==> config.mk <==
export PLATFORM = asap7
export DESIGN_NAME = uart_tx_ctrl
export DESIGN_NICKNAME = d
export VERILOG_FILES = /design/src/rtl/uart_pkg.sv /design/src/rtl/uart_baud_tick.sv /design/src/rtl/uart_tx_ctrl.sv
export SDC_FILE = /design/constraint.sdc
export NUM_CORES = 1
export LEC_CHECK = 0
export ABC_AREA = 1
export BUFFER_PORTS_ARGS = -buffer_cell BUFx2_ASAP7_75t_R
export CORE_MARGIN = 3
export CORE_UTILIZATION = 59
export CORNER = BC
export CTS_CLUSTER_SIZE = 28
export DETAILED_ROUTE_END_ITERATION = 8
export GPL_TIMING_DRIVEN = 0
export PLACE_DENSITY = 0.77
export SYNTH_ARGS = -nofsm -noshare
export SYNTH_HDL_FRONTEND = slang
export SYNTH_HIERARCHICAL = 1
export SYNTH_MINIMUM_KEEP_SIZE = 0
export SYNTH_SLANG_ARGS = --single-unit
export TNS_END_PERCENT = 5
==> constraint.sdc <==
# times in ps, capacitances in fF
create_clock -name clk -period 260 [get_ports clk]
set_clock_uncertainty 5 [all_clocks]
set_input_delay 26 -clock clk [delete_from_list [all_inputs] [get_ports clk]]
set_output_delay 26 -clock clk [all_outputs]
set_load 1 [all_outputs]
==> src/rtl/uart_pkg.sv <==
// ============================================================================
// uart_pkg: shared UART types, parity codes and sizing helpers | rev 1.0
// ============================================================================
`default_nettype none

package uart_pkg;

  typedef enum logic [2:0] {
    ST_IDLE   = 3'd0,
    ST_START  = 3'd1,
    ST_DATA   = 3'd2,
    ST_PARITY = 3'd3,
    ST_STOP   = 3'd4
  } state_e;

  localparam int PAR_NONE = 0;
  localparam int PAR_EVEN = 1;
  localparam int PAR_ODD  = 2;

  function automatic int calc_div(input int freq, input int baud);
    return freq / baud;
  endfunction

  // Counter width for values 0..n-1, never narrower than one bit.
  function automatic int cnt_width(input int n);
    return (n <= 2) ? 1 : $clog2(n);
  endfunction

endpackage

`default_nettype wire

==> src/rtl/uart_baud_tick.sv <==
// ============================================================================
// uart_baud_tick: enable-gated divider, tick on the last clock of each period | rev 1.0
// ============================================================================
`default_nettype none

module uart_baud_tick
  import uart_pkg::*;
#(
  parameter int DIV = 11
) (
  input  logic clk,
  input  logic rst_n,
  input  logic en,
  output logic tick
);

  localparam int                 c_cnt_w = cnt_width(DIV);
  localparam logic [c_cnt_w-1:0] c_last  = c_cnt_w'(DIV - 1);

  logic [c_cnt_w-1:0] cnt_q;
  logic [c_cnt_w-1:0] cnt_d;

  // Held at zero while disabled so each frame starts a fresh bit period.
  always_comb begin
    cnt_d = cnt_q;
    if (!en) begin
      cnt_d = '0;
    end else if (cnt_q == c_last) begin
      cnt_d = '0;
    end else begin
      cnt_d = cnt_q + 1'b1;
    end
  end

  always_ff @(posedge clk or negedge rst_n) begin
    if (!rst_n) begin
      cnt_q <= '0;
    end else begin
      cnt_q <= cnt_d;
    end
  end

  assign tick = en && (cnt_q == c_last);

endmodule

`default_nettype wire

==> src/rtl/uart_tx_ctrl.sv <==
// ============================================================================
// uart_tx_ctrl: valid/ready byte framer driving a registered UART tx line | rev 1.0
// ============================================================================
`default_nettype none

module uart_tx_ctrl
  import uart_pkg::*;
#(
  parameter int CLK_FREQ  = 1000,
  parameter int BAUD      = 90,
  parameter int DATA_W    = 8,
  parameter int PARITY    = 0,
  parameter int STOP_BITS = 1
) (
  input  logic              clk,
  input  logic              rst_n,
  input  logic [DATA_W-1:0] tx_data,
  input  logic              tx_valid,
  output logic              tx_ready,
  output logic              tx,
  output logic              busy,
  output logic              bit_tick
);

  localparam int                 c_div       = calc_div(CLK_FREQ, BAUD);
  localparam int                 c_idx_w     = cnt_width(DATA_W);
  localparam logic [c_idx_w-1:0] c_last_idx  = c_idx_w'(DATA_W - 1);
  localparam logic               c_last_stop = (STOP_BITS == 2);

  if (c_div < 2) begin : g_chk_div
    $error("uart_tx_ctrl: CLK_FREQ/BAUD must be at least 2");
  end
  if (STOP_BITS != 1 && STOP_BITS != 2) begin : g_chk_stop
    $error("uart_tx_ctrl: STOP_BITS must be 1 or 2");
  end
  if (PARITY > PAR_ODD || PARITY < PAR_NONE) begin : g_chk_par
    $error("uart_tx_ctrl: PARITY must be 0, 1 or 2");
  end

  state_e              state_q;
  logic [DATA_W-1:0]   shift_q;
  logic [DATA_W-1:0]   shift_d;
  logic [c_idx_w-1:0]  idx_q;
  logic                stop_q;
  logic                par_q;
  logic                par_d;
  logic                tx_q;
  logic                ready_q;
  logic                busy_q;
  logic                tick;

  uart_baud_tick #(
    .DIV (c_div)
  ) u_baud (
    .clk   (clk),
    .rst_n (rst_n),
    .en    (busy_q),
    .tick  (tick)
  );

  assign shift_d = shift_q >> 1;
  // Parity is fixed at acceptance so later tx_data changes cannot leak in.
  assign par_d   = (^tx_data) ^ (PARITY == PAR_ODD);

  always_ff @(posedge clk or negedge rst_n) begin
    if (!rst_n) begin
      state_q <= ST_IDLE;
      shift_q <= '0;
      idx_q   <= '0;
      stop_q  <= 1'b0;
      par_q   <= 1'b0;
      tx_q    <= 1'b1;
      ready_q <= 1'b0;
      busy_q  <= 1'b0;
    end else begin
      case (state_q)
        ST_IDLE: begin
          if (tx_valid && ready_q) begin
            shift_q <= tx_data;
            par_q   <= par_d;
            tx_q    <= 1'b0;
            ready_q <= 1'b0;
            busy_q  <= 1'b1;
            state_q <= ST_START;
          end else begin
            ready_q <= 1'b1;
          end
        end
        ST_START: begin
          if (tick) begin
            state_q <= ST_DATA;
            idx_q   <= '0;
            tx_q    <= shift_q[0];
          end
        end
        ST_DATA: begin
          if (tick) begin
            if (idx_q == c_last_idx) begin
              if (PARITY != PAR_NONE) begin
                state_q <= ST_PARITY;
                tx_q    <= par_q;
              end else begin
                state_q <= ST_STOP;
                stop_q  <= 1'b0;
                tx_q    <= 1'b1;
              end
            end else begin
              idx_q   <= idx_q + 1'b1;
              shift_q <= shift_d;
              tx_q    <= shift_d[0];
            end
          end
        end
        ST_PARITY: begin
          if (tick) begin
            state_q <= ST_STOP;
            stop_q  <= 1'b0;
            tx_q    <= 1'b1;
          end
        end
        ST_STOP: begin
          if (tick) begin
            if (stop_q == c_last_stop) begin
              state_q <= ST_IDLE;
              ready_q <= 1'b1;
              busy_q  <= 1'b0;
            end else begin
              stop_q <= 1'b1;
            end
          end
        end
        default: begin
          state_q <= ST_IDLE;
          tx_q    <= 1'b1;
          ready_q <= 1'b0;
          busy_q  <= 1'b0;
        end
      endcase
    end
  end

  assign tx       = tx_q;
  assign tx_ready = ready_q;
  assign busy     = busy_q;
  assign bit_tick = tick;

endmodule

`default_nettype wire

# Word level (Yosys, flattened, before mapping)
# Index checks and enable logic that the tools add are counted.
# word_totals
register_bits	22
n_memories	0
input_bits	11
wordCells	78
rom_bits	0
latchBits	0
ram_bits	0
output_inout_bits	4
# op_classes
n_mul	0
n_bitwise	2
n_reduce_logical	14
n_addsub	2
div	0
magnitude_cmp	0
muxes	38
shifts	0
eq_ne	14
# op_table
op	n
$mux 3	10
$mux 8	3
$mux 1	16
$ne 2x2->1 const B	8
$pmux 8 s2	1
$pmux 3 s5	1
$reduce_and 4->1	3
$reduce_and 5->1	2
$pmux 1 s3	3
$mux 4	2
$reduce_and 7->1	1
$eq 3x2->1 const B	2
$eq 3x3->1 const B	2
$pmux 3 s2	1
$pmux 1 s5	1
$add 4x1->4 const B	1
$eq 4x4->1 const B	1
$reduce_bool 2->1	2
$add 3x1->3 const B	1
$eq 3x1->1 const B	1
$logic_not 3->1	1
$reduce_and 3->1	1
$reduce_bool 3->1	1
$reduce_or 3->1	1
2 further kinds	4

# Longest topological paths before layout
# Gate-level depths: netlist of run 1.
# logic_depth
depth_word	4
mapped_depth	11
depth_no_buf	11

# Modules after synthesis
# Netlist of run 1, hierarchy kept.
# modules_own_cells
mod	cells_each	n_inst	area_each_um2	seq_area_each_um2
uart_tx_ctrl	140	1	18.867	6.444
uart_baud_tick	24	1	3.426	1.516

# Worst setup path before layout of run 1
# No wires, ideal clock.
# synth_path
kind	register to register
startpoint	register u_baud.cnt_q[1]
endpoint	register ready_q (netlist: tx_ready)
arrival_ps	189.4
setup_slack_ps	50.9
synth_period_minus_slack_ps	209.1
stages_incl_launch_ff	10
path_buffers	0
setup_time_ps	14.7
required_time_ps	240.3
cell_sequence	DFFASRHQNx1 > INVx3 > NAND2x2 > NOR2x1 > AND2x2 > INVx1 > NAND2x1 > INVx1 > OAI21x1 > OA21x2
# synth_between
elab_chain_len	4
# synth_lines
element	line	text
start: declaration	uart_baud_tick.sv:20	logic [c_cnt_w-1:0] cnt_q;
start signal: assignment	uart_baud_tick.sv:39	cnt_q <= cnt_d;
$eq 4x4->1	uart_baud_tick.sv:43	assign tick = en && (cnt_q == c_last);
$logic_and 1x1->1	uart_baud_tick.sv:43	
named net bit_tick	uart_tx_ctrl.sv:22	output logic bit_tick
$ne 2x2->1 (no line)	--	
$reduce_and 3->1 (no line)	--	
end signal: assignment	uart_tx_ctrl.sv:73	ready_q <= 1'b0;
end signal: assignment	uart_tx_ctrl.sv:82	ready_q <= 1'b0;
end signal: assignment	uart_tx_ctrl.sv:86	ready_q <= 1'b1;
end: declaration	uart_tx_ctrl.sv:48	logic ready_q;
# The timed path passes the listed nets, and every way through them passes these cells.
# A chain may end at the register's enable or synchronous reset.

# Worst setup path after layout of run 1
# layout_path
startpoint	register u_baud.cnt_q[1]
endpoint	register ready_q (netlist: tx_ready)
# layout_between
elab_chain_len	4
# layout_lines
element	line
$eq 4x4->1	uart_baud_tick.sv:43
$logic_and 1x1->1	uart_baud_tick.sv:43
$ne 2x2->1 (no line)	--
$reduce_and 3->1 (no line)	--
# No other way between the ends.

==> results of run 1 <==
## registers in the layout, summed over array words and instances (netlist names)
name / cells
u_baud/cnt_q: 4
tx_ready: 1
shift_q: 8
state_q: 3
idx_q: 3
busy: 1
tx: 1
## synthesized netlist by cell type (2+ instances only)
cell,instances,share of area
INVx1,20,0.039
AND2x2,2,0.0078
INVx2,3,0.0078
AOI21x1,6,0.031
NAND3x1,6,0.043
TIEHIx1,2,0.0039
NAND2x2,5,0.033
NOR2x2,2,0.013
OAI21x1,26,0.14
NAND2x1,21,0.082
AND3x1,2,0.0078
OA21x2,7,0.032
BUFx6f,3,0.020
DFFASRHQNx1,21,0.36
AO21x1,7,0.027
NOR2x1,19,0.075
## cell type report
cell class / count / area (um2)
Multi-Input combinational cell: 109 / 12.0
Fill cell: 184 / 8.70
Sequential cell: 21 / 7.96
Inverter: 26 / 1.39
Timing Repair Buffer: 17 / 1.24
Tap cell: 42 / 1.22
Tie cell: 21 / 0.919
Buffer: 6 / 0.889
Clock buffer: 3 / 0.219
Clock inverter: 1 / 0.0875
## worst paths after layout
| kind | to | slack (ps) | depth (start not counted) |
|---|---|---|---|
| min | shift_q[6] | 5 | 4 |
| max reg2reg | tx_ready | 32 | 9 |
| max in group asynchronous | tx | 199 | 3 |
| min in group asynchronous | u_baud/cnt_q[3] | 12 | 3 |
| max | tx_ready | 32 | 9 |
| min reg2reg | busy | 34 | 1 |
## logic make-up (layout without fill, tap and decap cells)
family                 after synthesis  in the layout  share of synthesized area
AOI/OAI and AO/OA                   49             49                      0.249
buffers and inverters               32             53                      0.102
DFF                                 21             21                      0.357
other                                2             21                    0.00392
and+or+nand+nor                     60             60                      0.288
## power by group through the flow
| stage | Combinational [mW] | Clock (mW) | Sequential, mW |
|---|---|---|---|
| floorplan | 0.00316 | 0 | 0.0772 |
| global placement | 0.00910 | 0 | 0.0772 |
| detailed placement | 0.00920 | 0 | 0.0772 |
| CTS | 0.00983 | 0.0611 | 0.0747 |
| global route | 0.0110 | 0.0641 | 0.0748 |
| finish | 0.0103 | 0.0598 | 0.0747 |
## tightest hold or removal path: stages
cell	delay, ps
BUFx2	11
NOR2x1	7
AO21x1	11
OAI21x1	7
## metal layers
metal,vias up,share of wire
M1,576,-
M2,788,0.37
M3,50,0.50
M4,8,0.090
M5,0,0.037
M6,0,0
M7,-,0
## what timing repair did
| action | CTS | global route |
|---|---|---|
| hold buffers | 2 | 1 |
| endpoints found under the hold margin | 21 | 1 |
| resized for setup | 0 | 0 |
==> impl_metrics.env, run 1 <==
export IMPL_status="completed"
export IMPL_critPathRequiredTime_ps=279
export IMPL_clock_root_buffer="BUFx2"
export IMPL_hold_class="in -> reg"
export IMPL_netlist_area_um2=22.3
export IMPL_place_gp_congestion=0.490
export IMPL_p_total_uw=145
export IMPL_m2_length_um=139
export IMPL_htreeDepth=1
export IMPL_io_buffers=14
export IMPL_net_switching_power_uw=48.1
export IMPL_cp_slowest_stage_delay_ps=61
export IMPL_worst_slew_pin_slew_ps=68.6
export IMPL_synth_seq_cells=21
export IMPL_avgSynthCellArea_um2=0.136
export IMPL_cts_made_buffers=3
export IMPL_p_int_uw=96.7
export IMPL_die_area_um2=148
export IMPL_worstSetupStartpointType="flop"
export IMPL_r2r_start="u_baud/cnt_q[1]"
export IMPL_maxSlewHeadroom=0.786
export IMPL_grt_max_degree=22
export IMPL_m3_usage=0.0647
export IMPL_grt_ovfl_total=0
export IMPL_drc=0
export IMPL_coreArea_um2=34.6
export IMPL_finalMaxSlewViolations=0
export IMPL_totalWireLength_um=379
export IMPL_grt_busiest_layer="M2"
export IMPL_clock_sinks=21
export IMPL_clock_path_buffers=2
export IMPL_crit_buf_inv=3
export IMPL_diodes=0
export IMPL_start_util=0.644
export IMPL_hold_viol=0
export IMPL_finalSetupTns_ps=0
export IMPL_worstHoldStart="tx_data[6]"
export IMPL_m4_wirelength_um=34
export IMPL_yosys_warnings=33
export IMPL_final_common_cell="OAI21x1"
export IMPL_power_frac_clock=0.413
export IMPL_final_area_um2=25.9
export IMPL_fp_dieW_um=12.1
export IMPL_syn_inst=164
export IMPL_grt_pass1_wl_um=644
export IMPL_pwr_share_comb=0.071
export IMPL_crit_family="simple AND/OR/NAND/NOR gates"
export IMPL_dr_pass1_iters=3
export IMPL_max_freq_ghz=4.39
export IMPL_finalNonFillerCells=246
export IMPL_cts_tree="done"
export IMPL_grt_use_m4=0.0141
export IMPL_setup_ws_ps=32.5
export IMPL_min_period_over_period=0.875
export IMPL_num_io_pins=15
export IMPL_wl_per_cell_um=1.54
export IMPL_die_h_um=12.1
export IMPL_setup_violations=0
export IMPL_rows=21
export IMPL_drt_iter0_markers=41
export IMPL_whs_ps=5.48
export IMPL_nets=216
export IMPL_powerDensity_nw_per_um2=5590
export IMPL_layout_drive_gt1_share=0.260
export IMPL_crit_type="reg -> reg"
export IMPL_viasPerCell=5.78
export IMPL_dpl_hpwl_um=313
export IMPL_p_seq_frac=0.516
export IMPL_critical_path_slowest_cell="DFFASRHQNx1"
export IMPL_grt_util_m2=0.0669
export IMPL_maxCapViolCount=0
export IMPL_p_leak_nw=15.5
export IMPL_cp_data_arrival_time_ps=246
export IMPL_endpoint_kind="flop"
export IMPL_final_cell_mix="OAI21x1 (26), NAND2x1 (21), BUFx2 (21), DFFASRHQNx1 (21), TIEHIx1 (21)"
export IMPL_fin_util=0.748
export IMPL_place_inst=239
export IMPL_post_place_ws_ps=38.5
export IMPL_grt_pass1_vias=1429
export IMPL_synth_cell_type_count=28
export IMPL_place_area_um2=25.4
export IMPL_ant_nets=0
export IMPL_clk_latency_ps=36
export IMPL_cts_setup_buffers=0
export IMPL_worstPathCellList="INVx3 > NAND2x2 > NOR2x1 > AND2x2 > INVx1 > NAND2x1 > INVx1 > OAI21x1 > OA21x2"
export IMPL_syn_to_final_growth_pct=16.2
export IMPL_rsz0062_at_grt="false"
export IMPL_vias=1422
export IMPL_async_flop_share=1.00
export IMPL_startpoint="u_baud/cnt_q[1]"
export IMPL_grtUsageTotal=0.0320
export IMPL_wl_m3_um=191
export IMPL_swShare=0.332
export IMPL_finalCriticalPeriod_ps=228
export IMPL_yosys_most_used_dff="DFFASRHQNx1"
export IMPL_clk_pin_slew_worst_paths_ps=29
export IMPL_cpMostUsedCell="INVx1"
export IMPL_peakVddDrop_uv=2560
export IMPL_seq_area_frac_synth=0.357
export IMPL_path_max_fanout=6
Power figures use the tool's default switching activity.
==> run 2: changes to the inputs <==
Settings changed: CORE_UTILIZATION 59 to 45, PLACE_DENSITY 0.77 to 0.61.
==> run 2 against run 1 <==
Setup slack got worse by 1.7 ps. Routed wire length increased by 3.4%. Via count is 0.70% lower. Non-clock buffer count shrank 1. Sequential share of layout area fell by 0.36 points. Core utilization decreased by 19 points. Critical endpoint unchanged. Sequential cell count stayed put. Global-route usage decreased by 0.25 points. Total power grew 16%.
==> impl_metrics.env, run 2 (synthesis results as in run 1) <==
export IMPL_status="completed"
export IMPL_grt_pass1_vias=1398
export IMPL_m2_length_um=157
export IMPL_maxCapViolCount=0
export IMPL_worstSetupStartpointType="flop"
export IMPL_min_period_over_period=0.882
export IMPL_reg_largest_list="shift_q (8), u_baud/cnt_q (4)"
export IMPL_grt_pass1_wl_um=647
export IMPL_grtUsageTotal=0.0295
export IMPL_rows=25
export IMPL_critPathRequiredTime_ps=279
export IMPL_viasPerCell=5.58
export IMPL_fill_cells=271
export IMPL_worst_slew_pin_slew_ps=70.3
export IMPL_crit_type="reg -> reg"
export IMPL_cts_setup_buffers=0
export IMPL_cts_tree="done"
export IMPL_diodes=0
export IMPL_multi_input_area_um2=12.0
export IMPL_dr_pass1_iters=2
export IMPL_place_gp_congestion=0.534
export IMPL_hold_class="in -> async"
export IMPL_powerDensity_nw_per_um2=6390
export IMPL_die_area_um2=170
export IMPL_ant_nets=0
export IMPL_grt_ovfl_total=0
export IMPL_wl_per_cell_um=1.55
export IMPL_start_util=0.474
export IMPL_clock_root_buffer="BUFx2"
export IMPL_num_io_pins=15
export IMPL_io_buffers=14
export IMPL_die_h_um=13.0
export IMPL_rsz0062_at_grt="false"
export IMPL_totalWireLength_um=392
export IMPL_wl_m3_um=189
export IMPL_max_freq_ghz=4.36
export IMPL_clock_sinks=21
export IMPL_syn_to_final_growth_pct=17.5
export IMPL_setup_violations=0
export IMPL_vias=1412
export IMPL_finalCriticalPeriod_ps=229
export IMPL_dpl_hpwl_um=312
export IMPL_finalMaxSlewViolations=0
export IMPL_p_leak_nw=15.6
export IMPL_final_common_cell="OAI21x1"
export IMPL_layout_drive_gt1_share=0.256
export IMPL_coreArea_um2=47.0
export IMPL_final_cell_mix="OAI21x1 (26), NAND2x1 (21), DFFASRHQNx1 (21), TIEHIx1 (21)"
export IMPL_cts_made_buffers=3
export IMPL_drc=0
export IMPL_fp_dieW_um=13.0
export IMPL_largest_register_ffs=8
export IMPL_cp_data_arrival_time_ps=248
export IMPL_grt_max_degree=22
export IMPL_place_inst=247
export IMPL_peakVddDrop_uv=1890
export IMPL_largest_register="shift_q"
export IMPL_clk_pin_slew_worst_paths_ps=29
export IMPL_clk_latency_ps=36
export IMPL_hold_viol=0
export IMPL_htreeDepth=1
export IMPL_finalNonFillerCells=253
export IMPL_nets=215
export IMPL_path_max_fanout=6
export IMPL_finalSetupTns_ps=0
export IMPL_clock_path_buffers=2
export IMPL_m4_wirelength_um=32
export IMPL_endpoint_kind="flop"
export IMPL_drt_iter0_markers=17
export IMPL_maxSlewHeadroom=0.780
export IMPL_seqCellArea_um2=7.96
-- run 2: changes by cell type in the layout (fill, tap and decap cells not counted) --
cell / delta
BUFx2: -1
INVx4: -1
BUFx12: +1
-- run 2: worst paths after layout --
path	depth (start not counted)	startpoint	slack, ps	endpoint
setup reg to reg	9	u_baud/cnt_q[1]	31	tx_ready
hold reg to reg	1	busy	34	busy
min in group clk	4	tx_data[3]	5	shift_q[3]
max in group asynchronous	2	rst_n	212	tx
hold / removal	2	rst_n	2	state_q[2]
setup / recovery	9	u_baud/cnt_q[1]	31	tx_ready
-- run 2: where the power goes --
group / internal (mW) / total (mW) / switching [mW]
Sequential: 0.0747 / 0.0747 / 0
Clock: 0.0418 / 0.0827 / 0.0408
Combinational: 0.00326 / 0.0100 / 0.00673
-- run 2: metrics by stage --
step	power, mW	hold slack [ps]	setup slack [ps]	util	instance area (um2)
4_1_cts	0.169	2.26	30.1	0.557	26.2
5_1_grt	0.174	1.33	23.1	0.557	26.2
3_3_place_gp	0.0865	32.8	38.2	0.544	25.6
3_5_place_dp	0.0866	32.9	35.5	0.544	25.6
2_1_floorplan	0.0804	-4.79	50.9	-	23.1
6_report	0.167	2.16	30.8	0.557	26.2
-- run 2: routing by layer --
| metal | part of all wire | GRT usage | up-vias |
|---|---|---|---|
| M7 | 0 | 0 | - |
| M6 | 0 | 0 | 0 |
| M5 | 0.033 | 0.0108 | 0 |
| M4 | 0.082 | 0.0128 | 12 |
| M3 | 0.48 | 0.0556 | 43 |
| M2 | 0.40 | 0.0645 | 782 |
| M1 | - | - | 575 |
-- run 2: what timing repair did --
action | CTS | global route
gates resized for setup | 0 | 0
hold buffers | 2 | 0
hold endpoints to repair | 21 | 0
-- run 2: area by class of cell --
type / count / area share
Clock buffer: 4 / 0.0173
Tap cell: 50 / 0.0556
Multi-Input combinational cell: 109 / 0.457
Tie cell: 21 / 0.0351
Timing Repair Buffer: 16 / 0.0445
Inverter: 26 / 0.0529
Buffer: 6 / 0.0339
Sequential cell: 21 / 0.304
-- run 2: worst max-delay path, cell delays in order, from the launching register on --
cell and delay, ps:
DFFASRHQNx1 62, INVx3 12, NAND2x2 10, NOR2x1 10
AND2x2 22, INVx1 26, NAND2x1 27, INVx1 15
OAI21x1 10, OA21x2 16
